===== config.mk =====
export PLATFORM = asap7
export DESIGN_NAME = conv_encoder
export DESIGN_NICKNAME = d
export VERILOG_FILES = /design/src/rtl/conv_encoder_pkg.sv /design/src/rtl/conv_encoder_core.sv /design/src/rtl/conv_encoder.sv
export SDC_FILE = /design/constraint.sdc
export NUM_CORES = 1
export LEC_CHECK = 0
export BUFFER_PORTS_ARGS = -buffer_cell BUFx2_ASAP7_75t_R
export CAP_MARGIN = 40
export CELL_PAD_IN_SITES_DETAIL_PLACEMENT = 2
export CELL_PAD_IN_SITES_GLOBAL_PLACEMENT = 2
export CORE_UTILIZATION = 43
export CORNER = BC
export CTS_BUF_LIST = BUFx8_ASAP7_75t_R
export DETAILED_ROUTE_END_ITERATION = 16
export PLACE_DENSITY = 0.93
export SLEW_MARGIN = 10
export SYNTH_ARGS = -nofsm -noshare
export SYNTH_HDL_FRONTEND = slang
export SYNTH_HIERARCHICAL = 1
export SYNTH_MINIMUM_KEEP_SIZE = 0
export SYNTH_SLANG_ARGS = --single-unit
export TNS_END_PERCENT = 1

===== constraint.sdc =====
# times in ps, capacitances in fF
create_clock -name clk -period 590 [get_ports clk]
set_clock_uncertainty 5 [all_clocks]
set_input_delay 118 -clock clk [delete_from_list [all_inputs] [get_ports clk]]
set_output_delay 118 -clock clk [all_outputs]
set_load 2 [all_outputs]

===== src/rtl/conv_encoder_pkg.sv =====
// Shared code definition for the (7,5) K=3 convolutional encoder/decoder pair.
// Tail flushing is enabled by defining CONV_ENC_TAIL_FLUSH_EN.
package conv_pkg;
  localparam int R_DEF = 2;
  localparam int K_DEF = 3;
  localparam logic [2:0] POLY0_DEF = 3'b111;
  localparam logic [2:0] POLY1_DEF = 3'b101;

`ifdef CONV_ENC_TAIL_FLUSH_EN
  localparam bit TAIL_FLUSH = 1'b1;
`else
  localparam bit TAIL_FLUSH = 1'b0;
`endif

  typedef enum logic [1:0] {IDLE = 2'd0, ENC = 2'd1, DONE = 2'd2} state_e;

  // With a tail, K-1 zero bits follow the message to return the encoder to state 0.
  function automatic int n_sym_f(input int len_msg, input int k, input bit tail);
    return tail ? len_msg + k - 1 : len_msg;
  endfunction

  function automatic int code_w_f(input int r, input int len_msg, input int k, input bit tail);
    return r * n_sym_f(len_msg, k, tail);
  endfunction
endpackage


===== src/rtl/conv_encoder_core.sv =====
// Convolutional shift register and parity taps; advances one input bit per enabled cycle.
module conv_enc_core
  import conv_pkg::*;
#(
  parameter int         K     = K_DEF,
  parameter logic [K-1:0] POLY0 = POLY0_DEF,
  parameter logic [K-1:0] POLY1 = POLY1_DEF
) (
  input  logic       clk,
  input  logic       rst,
  input  logic       clr_i,
  input  logic       adv_i,
  input  logic       bit_i,
  output logic [1:0] sym_o
);

  logic [K-2:0] sr_q, sr_d;
  logic [K-1:0] win;

  // Newest bit enters at the MSB; sr_q[0] is the oldest.
  assign sr_d = {bit_i, sr_q[K-2:1]};
  assign win  = {bit_i, sr_q};

  always_ff @(posedge clk or negedge rst) begin
    if (!rst)       sr_q <= '0;
    else if (clr_i) sr_q <= '0;
    else if (adv_i) sr_q <= sr_d;
  end

  assign sym_o = {^(win & POLY0), ^(win & POLY1)};

endmodule


===== src/rtl/conv_encoder.sv =====
// Rate-1/2 K=3 convolutional encoder: streams symbols over a valid/ready handshake
// and assembles the packed codeword (symbol 0 in the MSBs). Optional CONV_ENC_TAIL_FLUSH_EN.
module conv_encoder
  import conv_pkg::*;
#(
  parameter int           R       = R_DEF,
  parameter int           K       = K_DEF,
  parameter int           LEN_MSG = 5,
  parameter logic [K-1:0] POLY0   = POLY0_DEF,
  parameter logic [K-1:0] POLY1   = POLY1_DEF,
  localparam int          N_SYM   = n_sym_f(LEN_MSG, K, TAIL_FLUSH),
  localparam int          CODE_W  = code_w_f(R, LEN_MSG, K, TAIL_FLUSH)
) (
  input  logic                clk,
  input  logic                rst,
  input  logic                start,
  input  logic [LEN_MSG-1:0]  msg,
  output logic                busy,
  output logic                code_valid,
  output logic [R-1:0]        code_sym,
  input  logic                sym_ready,
  output logic [CODE_W-1:0]   codeword,
  output logic                done
);

  localparam int CNT_W = $clog2(N_SYM + 1);

  state_e               state_q, state_d;
  logic [LEN_MSG-1:0]   msg_q, msg_d;
  logic [CNT_W-1:0]     cnt_q, cnt_d;
  logic [CODE_W-1:0]    acc_q, acc_d;
  logic [CODE_W-1:0]    cw_q, cw_d;
  logic                 clr, adv, bit_in, last;
  logic [R-1:0]         sym;

  // Past the message the window is fed zeros (tail bits).
  assign bit_in = (cnt_q < CNT_W'(LEN_MSG)) ? msg_q[cnt_q] : 1'b0;
  assign last   = (cnt_q == CNT_W'(N_SYM - 1));
  assign adv    = (state_q == ENC) && sym_ready;

  conv_enc_core #(
    .K     (K),
    .POLY0 (POLY0),
    .POLY1 (POLY1)
  ) u_core (
    .clk   (clk),
    .rst   (rst),
    .clr_i (clr),
    .adv_i (adv),
    .bit_i (bit_in),
    .sym_o (sym)
  );

  always_comb begin
    state_d = state_q;
    msg_d   = msg_q;
    cnt_d   = cnt_q;
    acc_d   = acc_q;
    cw_d    = cw_q;
    clr     = 1'b0;
    case (state_q)
      IDLE: begin
        if (start) begin
          msg_d   = msg;
          cnt_d   = '0;
          acc_d   = '0;
          clr     = 1'b1;
          state_d = ENC;
        end
      end
      ENC: begin
        if (sym_ready) begin
          acc_d = {acc_q[CODE_W-R-1:0], sym};
          cnt_d = cnt_q + CNT_W'(1);
          // Load the whole frame at once so it is visible during the DONE cycle.
          if (last) begin
            cw_d    = {acc_q[CODE_W-R-1:0], sym};
            state_d = DONE;
          end
        end
      end
      DONE:    state_d = IDLE;
      default: state_d = IDLE;
    endcase
  end

  always_ff @(posedge clk or negedge rst) begin
    if (!rst) begin
      state_q <= IDLE;
      msg_q   <= '0;
      cnt_q   <= '0;
      acc_q   <= '0;
      cw_q    <= '0;
    end else begin
      state_q <= state_d;
      msg_q   <= msg_d;
      cnt_q   <= cnt_d;
      acc_q   <= acc_d;
      cw_q    <= cw_d;
    end
  end

  assign busy       = (state_q == ENC);
  assign code_valid = (state_q == ENC);
  assign code_sym   = code_valid ? sym : '0;
  assign done       = (state_q == DONE);
  assign codeword   = cw_q;

endmodule


# Word level (Yosys, flattened, before mapping)
# Index checks and enable logic that the tools add are counted.
# op_classes
n_addsub,1
order_cmp,2
eq_ne,6
mux,18
n_reduce_logical,10
# ops
op,n
$mux 8,2
$pmux 8 s2,1
$mux 2,6
$reduce_and 3->1,3
$mux 3,2
$pmux 3 s2,1
$reduce_xor 3->1,2
$lt 3x4->1 const B,1
$mux 1,4
$ne 2x1->1 const B,2
$pmux 2 s2,1
$reduce_bool 2->1,2
$add 3x1->3 const B,1
$bmux 1 s3,1
$eq 3x3->1 const B,1
$lt 3x3->1 const B,1
$eq 2x1->1 const B,1
$eq 2x2->1 const B,1
$logic_not 2->1,1
$ne 2x2->1 const B,1
$reduce_and 2->1,1
$logic_and 1x1->1,1
# word_totals
reg_bits,30
in_bits,9
out_inout_bits,15
elab_cells,43

# Depth between registers and ports, before layout
# Gate-level depths: netlist of the first run.
# logic_depth
word_depth,6
depth_mapped,10
ltp_nobuf,9

# Hierarchy
# The synthesis of the first run kept the hierarchy.
# modules_own_cells
mod,instances,cells_each,area_each_um2,seq_area_each_um2
conv_encoder,1,130,19.654,10.614
conv_enc_core,1,12,1.720,0.758

# Worst setup path after synthesis of the first run
# Ideal clock, no wire load.
# synth_timing
path_kind,register to output
start,register cnt_q[0]
end,output code_sym[1]
t_arrival_ps,208.2
required_ps,467.0
path_slack_ps,258.8
stages_incl_launch_ff,10
cell_sequence,DFFASRHQNx1 BUFx2 NAND2x1 OA21x2 AO32x1 AO21x1 XNOR2x1 XNOR2x1 AND3x1 BUFx2
# synth_via
elab_chain_cells,5
word_cells_on_any_way,6
classes_between,order compare (1); mux (4); reduce/logical (1)
# synth_rtl
item,line_no,text
from (decl),conv_encoder.sv:30,"logic [CNT_W-1:0] cnt_q, cnt_d;"
from (signal assigned),conv_encoder.sv:97,cnt_q <= cnt_d;
$bmux 1 s3,conv_encoder.sv:37,assign bit_in = (cnt_q < CNT_W'(LEN_MSG)) ? msg_q[cnt_q] : 1'b0;
$mux 1 (implied by the code),conv_encoder.sv:37,
$mux 1 (*),conv_encoder.sv:37,
net bit_in,conv_encoder.sv:33,"logic clr, adv, bit_in, last;"
$reduce_xor 3->1 (*),conv_encoder_core.sv:30,"assign sym_o = {^(win & POLY0), ^(win & POLY1)};"
net sym[1],conv_encoder.sv:34,logic [R-1:0] sym;
$mux 2 (*),conv_encoder.sv:105,assign code_sym = code_valid ? sym : '0;
to (decl),conv_encoder.sv:20,"output logic [R-1:0] code_sym,"
# Mark *: on every way through the listed nets, which the timed path passes. The rest lies on a longest branch. The select of a mux whose other input is x is not followed.

# Final worst setup path of the first run
# Same ends and word-level chain as after synthesis.

==> results by stage, run 1 <==
Run status:
- The run finished with clean final reports.

Placement:
- The cell area after placement is between 20 and 25 um2.
- The worst slack at placement is 242.3 ps.
- The port buffer count is 23.
- The detailed-placement wirelength estimate is roughly 320 um.
- At the end of routability-driven placement, the weighted congestion stood at ~0.5.

Pwr:
- The reported leakage power is 11.50 nW.
- The peak supply drop is ~3.0 mV.
- The power density of the placed cells is around 16000 mW/mm2.
- The total power of the final layout is between 400 and 500 uW.

Floorplan:
- 24 I/O pins were placed.
- The die span in x is 9.050 um.
- The initial utilization of the core area, before any placement, comes to 45.11%.
- The number of rows in the core area is 25.
- The area enclosed by the die boundary is 81.90 um2.
- In this run the standard cell core region covers 47.39 um2.
- From bottom edge to top edge, the die measures 9.050 um.

STA:
- Setup slack closes at 202.8 ps.
- The worst pin sits at a relative slew slack of 69.04%.
- Of the available clock period, the critical path in the final layout requires 65.62%.
- The final-report hold violation count was 0.
- Setup repair after global routing left no endpoint under its margin.
- The accumulated negative setup slack is 0 ps.
- The slew at the pin closest to its max-slew limit is around 99 ps.
- The total count of max-transition violations in the final report was 0.
- Hold is met by approximately 36 ps.
- The number of failing setup endpoints in the final timing report is 0.
- The minimum period implied by the final worst setup slack is between 300 and 400 ps.
- The maximum clock rate is between 2000 and 3000 MHz.

Route:
- Detailed routing placed a total of between 200 and 250 um of wire on M3.
- The count of antenna-violating nets left after detailed routing is 0.
- The via density per instance is 5.789.
- The total via count after detailed routing is 1401.
- The average wire length per cell after detail routing is 1.843 um.
- The detailed router finished its first iteration with 32 violations.
- The post-route M2 wirelength is between 150 and 200 um.
- The sum of routed wire length over all layers is between 400 and 500 um.
- The first TritonRoute pass finished after 2 iterations.
- The post-route DRC violation count is 0.
- The M4 wire length is 26 um.

Worst setup path:
- The category of the critical setup timing path is reg2out.
- The worst endpoint required time is 467 ps.
- The category of the worst setup path capture point is a primary output.
- For the worst flop-to-flop path, the logic depth is 9.
- The largest driver fanout on the critical path is 11.
- Setup slack on the worst reg-to-reg path comes out at 331 ps.
- The signal on the critical path passes through NAND2x2, NOR2x1, AO32x1, AO21x1, XNOR2x1, XNOR2x1, AND3x1, BUFx2.
- Among the stages of the critical path, the cell type that occurs most often is XNOR2x1_ASAP7_75t_R.
- The nature of the critical path startpoint is a register.
- The cell with the largest stage delay on the worst path is DFFASRHQNx1_ASAP7_75t_R.
- The endpoint identified for the worst register-to-register timing path is acc_q[1]$_DFFE_PN0P_.
- At the worst endpoint, the arrival time is roughly 260 ps.
- The largest stage delay on the critical path is between 70 and 80 ps.
- The startpoint identified for the worst register-to-register timing path is cnt_q[0]$_DFFE_PN0P_.

Logic synthesis:
- The netlist uses 25 different library cells.
- The synthesized area divided by synthesized cell count is 0.1505 um2.
- The share of the Yosys chip area taken by registers is 53.21%.
- After synthesis, the cell types taking the most area are DFFASRHQNx1_ASAP7_75t_R 53%, AND2x2_ASAP7_75t_R 5.3%, AO21x1_ASAP7_75t_R 4.9%, INVx1_ASAP7_75t_R 4.7%, OAI22x1_ASAP7_75t_R 4.1%.
- The number of synthesized register bits is 30.
- The mapped netlist covers 21.37 um2.
- The share of Yosys cell area claimed by the top area cell type is between 50% and 60%.
- For this run, the number of Yosys warnings is 33.
- In the synthesized netlist, the number of instances is 142.
- The dominant cell type by area after synthesis is DFFASRHQNx1_ASAP7_75t_R.

Finish:
- The final layout contains 200 nets.
- Compared with the post-synthesis result, the final layout area differs by 22.17%.
- After routing the design area is roughly 26 um2.
- The repair_antennas step left the layout with diodes totalling 0.
- In the layout the commonest cells are 30 x DFFASRHQNx1_ASAP7_75t_R, 30 x TIEHIx1_ASAP7_75t_R, 23 x INVx1_ASAP7_75t_R, 23 x BUFx2_ASAP7_75t_R, 13 x AND2x2_ASAP7_75t_R.
- The share of final-layout standard cells stronger than drive strength 1 is 30.21%.

Clocking:
- Gates resized during post-CTS repair numbered 0.
- The TritonCTS clock tree is built.
- The number of hold buffers added after CTS was 0.
- The number of buffers on the longest clock path is 2.
- In this run the post-CTS setup repair buffer count came out at 0.
- For this design, the sink count on the clock tree is 30.
- The H-tree generated during clock tree synthesis spans 2 levels.
- In this run the clock root is driven by a BUFx8_ASAP7_75t_R.
- The number of CTS-inserted buffers is 5.
- The later pin in the worst-skew pair is clocked with a latency of around 35 ps.
- Clock-pin slew was measured on the worst setup and hold paths at around 11 ps.

Min path:
- Counting instances, the worst hold path has a depth of 1.
- The capture endpoint of the worst hold path is acc_q[3]$_DFFE_PN0P_.
- The worst min-delay path startpoint is acc_q[1]$_DFFE_PN0P_.
- The worst hold path belongs to the class reg2reg.

Job:
- Max-cap violations in this run came to 0.

Global route:
- The global routing usage summed across all routing layers is 7.668%.
- The sum of overflow across all layers after global routing is 0.
- The number of global-route vias before repair is roughly 1.5k.
- The pin count of the biggest net entering global routing is 31.
- The first global-routing pass estimated approximately 760 um of wire.
-- synth_stat cells (all sizes together) --
cell       instances
AND2              13
AND3               3
AO21              12
AO31               1
AO32               1
AOI21              7
BUF                9
DFFASRHQN         30
INV               24
NAND2              6
NOR2               7
OA21               7
OA211              2
OAI21              2
OAI22              6
OR2                2
OR3                3
OR4                2
OR5                1
TIEHI              2
XNOR2              2
-- per-layer routing --
metal	GRT usage [%]	share of wire, %
M7	0	0
M6	0	0
M5	3.139	4.5
M4	1.965	5.8
M3	16.17	53
M2	16.13	36
-- state kept, by name, summed over array words and instances (netlist names) --
register	flops
codeword	10
cnt_q	3
msg_q	5
state_q	2
u_core/sr_q	2
acc_q	8
-- area by class of cell --
cell class / count / area (um2)
flip-flops and latches: 30 / 11.37
multi-input cells: 77 / 7.975
repair buffers: 23 / 1.677
clock buffers: 6 / 1.050
inverters: 24 / 1.123
well taps: 50 / 1.458
clock inverters: 2 / 0.1458
fillers: 342 / 21.27
tie cells: 30 / 1.312
-- worst max path at each step --
stage | slack (ps) | start | endpoint | cells after the start
6_report | 203 | cnt_q[0]$_DFFE_PN0P_ | code_sym[1] | 8
3_3_place_gp | 249 | cnt_q[0]$_DFFE_PN0P_ | code_sym[1] | 8
5_1_grt | 192 | cnt_q[0]$_DFFE_PN0P_ | code_sym[1] | 8
2_1_floorplan | 259 | cnt_q[0]$_DFFE_PN0P_ | code_sym[1] | 9
4_1_cts | 203 | cnt_q[0]$_DFFE_PN0P_ | code_sym[1] | 8
3_5_place_dp | 242 | cnt_q[0]$_DFFE_PN0P_ | code_sym[1] | 8
-- metrics by stage --
stage | std cells | utilization (%)
floorplan | 170 | -
global placement | 234 | 52.58
detailed placement | 234 | 52.58
CTS | 242 | 55.11
global route | 242 | 55.11
finish | 242 | 55.11
-- where the power goes --
part | internal (mW) | switching [mW] | leakage (nW)
sequential | 0.126 | 0.0384 | 3.45
combinational | 0.0953 | 0.0926 | 7.05
clock | 0.0473 | 0.0293 | 1.01
total | 0.269 | 0.160 | 11.5
-- kinds of logic after synthesis --
logic type / synth area share [%]
XOR/XNOR: 1.637
other: 0.4093
AND/OR/NAND/NOR: 15.69
buffers and inverters: 9.072
flip-flops: 53.21
AO/OA/AOI/OAI: 19.99
-- worst max-delay path: cells and delay by family, from the launching register on --
family | cells | cell delay [ps]
AOI/OAI and AO/OA | 2 | 44
xor gates and xnor gates | 2 | 36
buffers and inverters | 1 | 17
DFF | 1 | 74
and+or+nand+nor | 3 | 56
Note: power is estimated with default switching activity, not from simulation.
==> run 2: changes to the inputs <==
--- a/config.mk
+++ b/config.mk
@@ -9,11 +9,11 @@
 export CAP_MARGIN = 40
 export CELL_PAD_IN_SITES_DETAIL_PLACEMENT = 2
 export CELL_PAD_IN_SITES_GLOBAL_PLACEMENT = 2
-export CORE_UTILIZATION = 43
+export CORE_UTILIZATION = 40
 export CORNER = BC
 export CTS_BUF_LIST = BUFx8_ASAP7_75t_R
 export DETAILED_ROUTE_END_ITERATION = 16
-export PLACE_DENSITY = 0.93
+export PLACE_DENSITY = 0.88
 export SLEW_MARGIN = 10
 export SYNTH_ARGS = -nofsm -noshare
 export SYNTH_HDL_FRONTEND = slang
==> constraint.sdc (replaced) <==
# times in ps, capacitances in fF
create_clock -name clk -period 370 [get_ports clk]
set_clock_uncertainty 5 [all_clocks]
set_input_delay 74 -clock clk [delete_from_list [all_inputs] [get_ports clk]]
set_output_delay 74 -clock clk [all_outputs]
set_load 2 [all_outputs]
==> run 2 against run 1 <==
Against the previous run:
- die area is 5.8% higher
- sequential cell count stayed put
- cell count is 0.83% higher
- critical path depth stayed put
- utilization is 3.7 points lower
- worst hold slack worse by 0.67 ps
- critical path type unchanged
- critical endpoint unchanged
==> results by stage, run 2 (same netlist as run 1, synthesis figures left out) <==
Pwr:
- The peak supply drop is 3.895 mV.
- Combinational cells account for 43.9% of the total power.
- In this run, flip-flops and latches consume 38.6% of the power.
- The internal portion of the total power is approximately 430 uW.
- The clock network burns 17.5% of the power.
- The power density of the placed cells is ~26000 mW/mm2.
- The switching power summed over all nets is about 250 uW.
- The total power of the final layout is between 600 and 700 uW.
- The proportion of total power due to net switching is 36.68%.
- The analysis attributes to cell leakage a power of 11.46 nW.

Global route:
- Entering global routing, the biggest net connects 31 pins.
- For this run the aggregate overflow at the end of global routing stands at 0.
- The number of global-route vias before repair came to 1360.
- The global-route wire length before repair is between 600 and 700 um.
- Global routing consumed, over all layers together, under 10% of the routing resources.

STA:
- The relative slew slack is a little under 70%.
- The final-report hold violation count is 0.
- For the pin with the worst max-slew slack, the measured transition is approximately 98 ps.
- The minimum period implied by the final worst setup slack is between 300 and 400 ps.
- The final critical path takes up a little over 90% of the cycle.
- Setup repair after global routing left no endpoint under its margin.
- The total count of max-transition violations in the final report is 0.
- The accumulated negative setup slack is 0 ps.
- The maximum clock rate is between 2000 and 3000 MHz.
- The least setup slack across all paths after layout is 29.04 ps.
- The number of failing setup endpoints in the final timing report is 0.

Floorplan:
- The die is ~9.3 um tall.
- In this run the core area contains 26 standard-cell rows.
- For this configuration, the core starts out at a cell density of a little over two fifths.
- The area enclosed by the die boundary is between 80 and 90 um2.
- The top-level port count is 24.
- The die span in x is between 9 and 10 um.
- The area of the core region is between 50 and 60 um2.

Clocking:
- The number of gates resized after CTS was 0.
- In this run the clock root is driven by a BUFx8_ASAP7_75t_R.
- The number of setup buffers added after CTS is 0.
- TritonCTS created 5 clock buffers.
- In this run the number of H-tree levels came out at 2.
- The clock slew seen by the registers of the worst setup and hold paths is roughly 10 ps.
- The TritonCTS clock tree is built.
- The worst-skew pair later-pin latency is roughly 36 ps.
- The count of hold-fix buffers inserted at cts is 0.
- The clock net in this run drives a total of 30 sinks.
- The number of buffers on the longest clock path is 2.

Route:
- The number of DRC markers after the initial detailed-route iteration is 19.
- The total via count after detailed routing is between 1k and 1.5k.
- The post-route M2 wirelength is roughly 160 um.
- The first detailed-routing pass ran for 2 iterations.
- The via density per instance is 5.541.
- After detailed routing, the number of remaining DRC violations is 0.
- The average wire length per cell after detail routing is about 1.7 um.
- The total length of routed M3 wires is roughly 200 um.
- The M4 wire length is about 25 um.
- The sum of routed wire length over all layers is about 400 um.
- Once detail routing completed, the nets flagged for antenna violations numbered 0.

Placement:
- The port buffer count is 23.
- At the end of routability-driven placement, the weighted congestion stood at between 0.4 and 0.5.
- Detailed placement ended at an HPWL of 306.1 um.
- OpenSTA, run right after detailed placement, puts the worst setup slack at 67.50 ps.

Run status:
- The flow ran to the end, and the final reports show no timing, DRC or antenna violations.

Finish:
- The flip-flop count of the largest register, all copies and words added is 10.
- The final layout contains 200 nets.
- The share of final-layout standard cells stronger than drive strength 1 is 29.69%.
- The area growth from synthesis to final layout is 22.24%.
- The number of fill cells in the layout is around 340.
- In the layout the commonest cells are 30 x DFFASRHQNx1_ASAP7_75t_R, 30 x TIEHIx1_ASAP7_75t_R, 24 x INVx1_ASAP7_75t_R.
- The number of antenna diodes in the final layout is 0.

Worst setup path:
- STA classifies the critical path endpoint as a primary output.
- The largest driver fanout on the critical path is 11.
- Data arrives at the worst endpoint at 262 ps.
- STA classifies the critical path startpoint as a register.
- STA puts the critical path data required time at ~290 ps.
- The category of the critical setup timing path is reg2out.

Min path:
- The worst min-delay path category is reg2reg.

Job:
- The number of violations of the max-capacitance limit is 0.
==> run 2: cell count changes in the layout (fill, tap and decap cells not counted) <==
cell and delta:
INVx1_ASAP7_75t_R +1, INVx4_ASAP7_75t_R -1
==> run 2: critical path, stage by stage, from the launching register on <==
cell                     delay (ps)
DFFASRHQNx1_ASAP7_75t_R          74
NAND2x2_ASAP7_75t_R              24
NOR2x1_ASAP7_75t_R                9
AO32x1_ASAP7_75t_R               23
AO21x1_ASAP7_75t_R               20
XNOR2x1_ASAP7_75t_R              16
XNOR2x1_ASAP7_75t_R              19
AND3x1_ASAP7_75t_R               21
BUFx2_ASAP7_75t_R                16
==> run 2: power groups by stage <==
stage               Sequential (mW)  Clock [mW]  Combinational [mW]
floorplan                     0.246           0               0.268
global placement              0.261           0               0.292
detailed placement            0.263           0               0.298
CTS                           0.261       0.120               0.300
global route                  0.265       0.122               0.311
finish                        0.260       0.118               0.296
==> run 2: layer usage <==
layer | track usage, % | vias up | share of wire (%)
M5 | 1.909 | 0 | 3.0
M1 | - | 517 | -
M7 | 0 | - | 0
M3 | 12.67 | 59 | 51
M2 | 12.86 | 759 | 40
M4 | 2.579 | 17 | 6.2
M6 | 0 | 0 | 0
==> run 2: path summary, 6_finish.rpt <==
check	slack (ps)	startpoint	cells past startpoint	to
worst min register to register	36	acc_q[1]$_DFFE_PN0P_	1	acc_q[3]$_DFFE_PN0P_
min in group asynchronous	49	rst	1	codeword[9]$_DFFE_PN0P_
worst min-delay path	36	acc_q[1]$_DFFE_PN0P_	1	acc_q[3]$_DFFE_PN0P_
worst max-delay path	29	cnt_q[0]$_DFFE_PN0P_	8	code_sym[1]
worst max register to register	109	cnt_q[0]$_DFFE_PN0P_	9	acc_q[1]$_DFFE_PN0P_
max in group asynchronous	291	rst	1	cnt_q[0]$_DFFE_PN0P_
==> run 2: per-stage QoR <==
stage / area [um2] / utilization (%) / hold WS, ps / instances
after floorplan: 22.60 / - / 32.41 / 170
after global placement: 24.98 / 49.17 / 33.33 / 236
after detailed placement: 24.98 / 49.17 / 35.22 / 236
after CTS: 26.13 / 51.44 / 35.64 / 244
after global routing: 26.13 / 51.44 / 35.89 / 244
final: 26.13 / 51.44 / 35.56 / 244
==> run 2: final cells by class <==
cell class / count / area (um2) / share of cell area (%)
Sequential cell: 30 / 11.37 / 43.53
Multi-Input combinational cell: 77 / 7.975 / 30.52
Timing Repair Buffer: 23 / 1.677 / 6.417
Tap cell: 52 / 1.516 / 5.804
Tie cell: 30 / 1.312 / 5.022
Inverter: 24 / 1.123 / 4.297
Clock buffer: 6 / 1.050 / 4.018
Clock inverter: 2 / 0.1021 / 0.3906
==> run 3: changes to the inputs <==
--- a/config.mk
+++ b/config.mk
@@ -13,11 +13,9 @@
 export CORNER = BC
 export CTS_BUF_LIST = BUFx8_ASAP7_75t_R
 export DETAILED_ROUTE_END_ITERATION = 16
-export PLACE_DENSITY = 0.88
+export PLACE_DENSITY = 0.87
 export SLEW_MARGIN = 10
 export SYNTH_ARGS = -nofsm -noshare
 export SYNTH_HDL_FRONTEND = slang
-export SYNTH_HIERARCHICAL = 1
-export SYNTH_MINIMUM_KEEP_SIZE = 0
 export SYNTH_SLANG_ARGS = --single-unit
 export TNS_END_PERCENT = 1
==> constraint.sdc (replaced) <==
# times in ps, capacitances in fF
create_clock -name clk -period 360 [get_ports clk]
set_clock_uncertainty 5 [all_clocks]
set_input_delay 54 -clock clk [delete_from_list [all_inputs] [get_ports clk]]
set_output_delay 54 -clock clk [all_outputs]
set_load 2 [all_outputs]
==> run 3 against run 2 <==
Against the previous run:
- power grew 12%
- count of clock-buffer cells in the layout is the same
- first-iteration DRC count grew 37%
- die area grew 4.9%
==> results by stage, run 3 <==
Route:
- In the detailed route, the total length drawn on M4 is 28 um.
- The detail route stage leaves a number of antenna-violating nets equal to 0.
- In the routed design, unresolved DRC markers number 0.
- Summed over all nets, wire length on M3 after detailed routing comes to roughly 250 um.
- The count of TritonRoute iterations in the first routing pass is 2.
- Using the TritonRoute via totals, the vias-per-cell ratio works out to 6.044.
- Dividing the detail-routed wire length by the instance count gives approximately 1.8 um.
- The routed design has 465 um of wire.
- In this run, the number of DRC markers left after iteration 0 of detailed routing was 26.
- For this block, wires on M2 add up to around 170 um.
- Routed signal wires occupy layers up through M5.
- The final route contains around 1.5k vias.

Clocking:
- No sink is reached through more buffers than the 2 on the longest clock path.
- The clock tree synthesis step divided the H-tree into 2 levels.
- The count of hold-fix buffers inserted at cts is 0.
- The worst-skew pair later-pin latency is 36 ps.
- Clock tree synthesis inserted a total of 5 buffers.
- TritonCTS built the clock tree.
- The number of sinks driven by the clock tree is 30.
- Clock-pin slew was measured on the worst setup and hold paths at 11 ps.
- The count of instances resized after the clock tree is built is 0.
- Buffers added to address setup during post-CTS repair amount to 0.
- Clock tree synthesis selected as its root buffer the cell BUFx8_ASAP7_75t_R.

Worst setup path:
- The category of the worst setup path capture point is a primary output.
- The depth of the worst register-to-register path is 4.
- The worst endpoint required time is ~300 ps.
- The worst register-to-register path begins at state_q[1]$_DFFE_PN0P_.
- The worst reg2reg path endpoint is acc_q[5]$_DFFE_PN0P_.
- The critical path is of the reg2out type.
- STA classifies the critical path startpoint as a register.
- The source of the critical timing path is cnt_q[0]$_DFFE_PN0P_.
- The worst setup slack for register-to-register paths is around 140 ps.
- Data arrives at the worst endpoint at 225 ps.
- Of all nets on the critical path, the largest fanout is 8.

Logic synthesis:
- The commonest cells after synthesis are 30 x DFFASRHQNx1_ASAP7_75t_R, 19 x INVx1_ASAP7_75t_R, 10 x NAND2x1_ASAP7_75t_R, 10 x OA21x2_ASAP7_75t_R, 9 x AO21x1_ASAP7_75t_R.
- The share of flip-flops with an asynchronous set or reset after synthesis is between 90% and 100%.
- After synthesis, the cell types taking the most area are DFFASRHQNx1_ASAP7_75t_R 50%, OA21x2_ASAP7_75t_R 4.5%, NAND2x1_ASAP7_75t_R 3.9%, INVx1_ASAP7_75t_R 3.7%, AO21x1_ASAP7_75t_R 3.5%.
- Each instance of the synthesized netlist takes up on average around 0.15 um2.
- Among all flip-flop cells after synthesis, the most frequent one is DFFASRHQNx1_ASAP7_75t_R.
- Synthesis inferred 30 register bits.
- The post-synth design cell area is between 20 and 25 um2.
- Sequential elements use between 50% and 60% of the synthesized area.
- DFFASRHQNx1_ASAP7_75t_R takes more of the synthesized area than any other cell.
- The total number of yosys warnings is 1.
- The gate count of the mapped netlist is about 150.
- The most common cell in the synthesized netlist is DFFASRHQNx1_ASAP7_75t_R.
- The number of distinct library cells after synthesis is 35.
- After synthesis, the largest area contributor takes up about half of total cell area.

Finish:
- Cells with a size suffix above 1 make up between 30% and 40% of the layout.
- The net count of the finished layout is approximately 210.
- The number of fill cells in the layout is about 360.
- The flip-flop count of the largest register, all copies and words added is 10.
- The area growth from synthesis to final layout is 20.02%.
- The number of antenna diodes in the final layout is 0.
- Once layout is complete, the utilization of the core stands at between 40% and 50%.
- In the layout the commonest cells are 30 x DFFASRHQNx1_ASAP7_75t_R, 30 x TIEHIx1_ASAP7_75t_R, 23 x BUFx2_ASAP7_75t_R.

Min path:
- Counting instances, the worst hold path has a depth of 2.
- The worst min-delay path category is in2reg.
- The path with the worst hold slack has its endpoint at msg_q[0]$_DFFE_PN0P_.
- The startpoint identified for the worst hold timing path is msg[0].

STA:
- Setup repair after global routing left no endpoint under its margin.
- The minimum period implied by the final worst setup slack is 283.8 ps.
- At the pin with the least slew margin, the transition time is between 100 and 150 ps.
- Measured against its own limit, the worst slew margin works out to between 60% and 70%.
- Setup violations remaining at the end of the flow were counted as 0.
- The total count of max-transition violations in the final report was 0.
- The final cycle utilization of the critical path is between 70 and 80%.
- The final-report hold violation count came to 0.
- Derived from the worst setup path, the maximum achievable clock frequency is between 3000 and 4000 MHz.
- The accumulated negative setup slack is 0 ps.

Floorplan:
- The vertical extent of the die is 9.535 um.
- For this configuration, the core starts out at a cell density of between 40 and 50%.
- The number of rows in the core area is 27.
- In this run the standard cell core region covers around 55 um2.
- The die span in x is between 9 and 10 um.
- The die covers 90.92 um2.
- In this run the count of I/O pins placed on the die edge is 24.

Global route:
- The sum of overflow across all layers after global routing is 0.
- The number of global-route vias before repair is about 1.5k.
- The global routing usage summed across all routing layers is between 6 and 7%.
- The pin count of the biggest net entering global routing is 31.
- The global-route wire length before repair is ~770 um.

Placement:
- The weighted congestion at the end of routability-driven global placement is 0.5149.
- Summed over all nets, the half-perimeter wirelength after detailed placement is 350.2 um.
- Input and output buffers added on the ports amount to 23.

Pwr:
- In this run the power density over the cells is around 28000 mW/mm2.
- The reported leakage power is between 10 and 15 nW.
- The worst-case IR drop observed on VDD is a little under 4 mV.

Job:
- The number of violations of the max-capacitance limit is 0.

Run status:
- The flow ran to the end, and the final reports show no timing, DRC or antenna violations.
-- run 3: cell types whose count changed after synthesis, moves of 3 or more --
cell / change
OA21x2_ASAP7_75t_R: +3
AND2x2_ASAP7_75t_R: -6
NAND2x1_ASAP7_75t_R: +5
OAI21x1_ASAP7_75t_R: +4
INVx1_ASAP7_75t_R: -4
OAI22x1_ASAP7_75t_R: -4
AND2x4_ASAP7_75t_R: +3
OR3x1_ASAP7_75t_R: +4
AO21x1_ASAP7_75t_R: -3
AOI21x1_ASAP7_75t_R: -4
-- run 3: cells by family after synthesis --
logic type	share of synthesized area [%]
buffers and inverters	9.692
AO/OA/AOI/OAI	17.33
AND/OR/NAND/NOR	20.54
other	0.1926
flip-flops	50.06
XOR/XNOR	2.182
-- run 3: routing by layer --
| metal | vias to the layer above | track usage [%] |
|---|---|---|
| M1 | 543 | - |
| M2 | 880 | 13.94 |
| M3 | 82 | 14.82 |
| M4 | 18 | 2.205 |
| M5 | 0 | 2.495 |
| M6 | 0 | 0 |
| M7 | - | 0 |
-- run 3: power by group --
group	internal [mW]	switching, mW
Sequential	0.209	0.0608
Clock	0.0776	0.0487
Combinational	0.181	0.181
Total	0.468	0.291
-- run 3: worst max path at each step --
stage	end	cells after the start
after detailed placement	code_sym[0]	6
after CTS	code_sym[0]	6
after global routing	code_sym[0]	6
final	code_sym[1]	6
after global placement	code_sym[0]	6
after floorplan	code_sym[0]	6
-- run 3: worst max-delay path: stages (launching register included) --
cell and delay (ps):
DFFASRHQNx1_ASAP7_75t_R 64, AND2x4_ASAP7_75t_R 24, AOI21x1_ASAP7_75t_R 14, AO221x1_ASAP7_75t_R 31, XNOR2x1_ASAP7_75t_R 22, AND2x2_ASAP7_75t_R 18
BUFx2_ASAP7_75t_R 15
-- run 3: cell type report --
class | instances | area (um2) | share of cell area [%]
flip-flops and latches | 30 | 11.37 | 41.71
repair buffers | 23 | 1.677 | 6.150
clock inverters | 2 | 0.1458 | 0.5348
clock buffers | 6 | 1.050 | 3.850
tie cells | 30 | 1.312 | 4.813
well taps | 54 | 1.575 | 5.775
inverters | 21 | 1.035 | 3.797
multi-input cells | 86 | 9.098 | 33.37
-- run 3: through the flow --
step	hold WS, ps	total power [mW]	std cells	cell area (um2)	worst slack, ps
5_1_grt	25.58	0.7841	252	27.26	71.59
4_1_cts	25.99	0.7608	252	27.26	77.06
2_1_floorplan	32.10	0.5850	177	23.98	135.6
3_3_place_gp	34.22	0.6219	244	26.07	120.3
6_report	25.62	0.7581	252	27.26	76.19
3_5_place_dp	35.65	0.6328	244	26.07	115.3
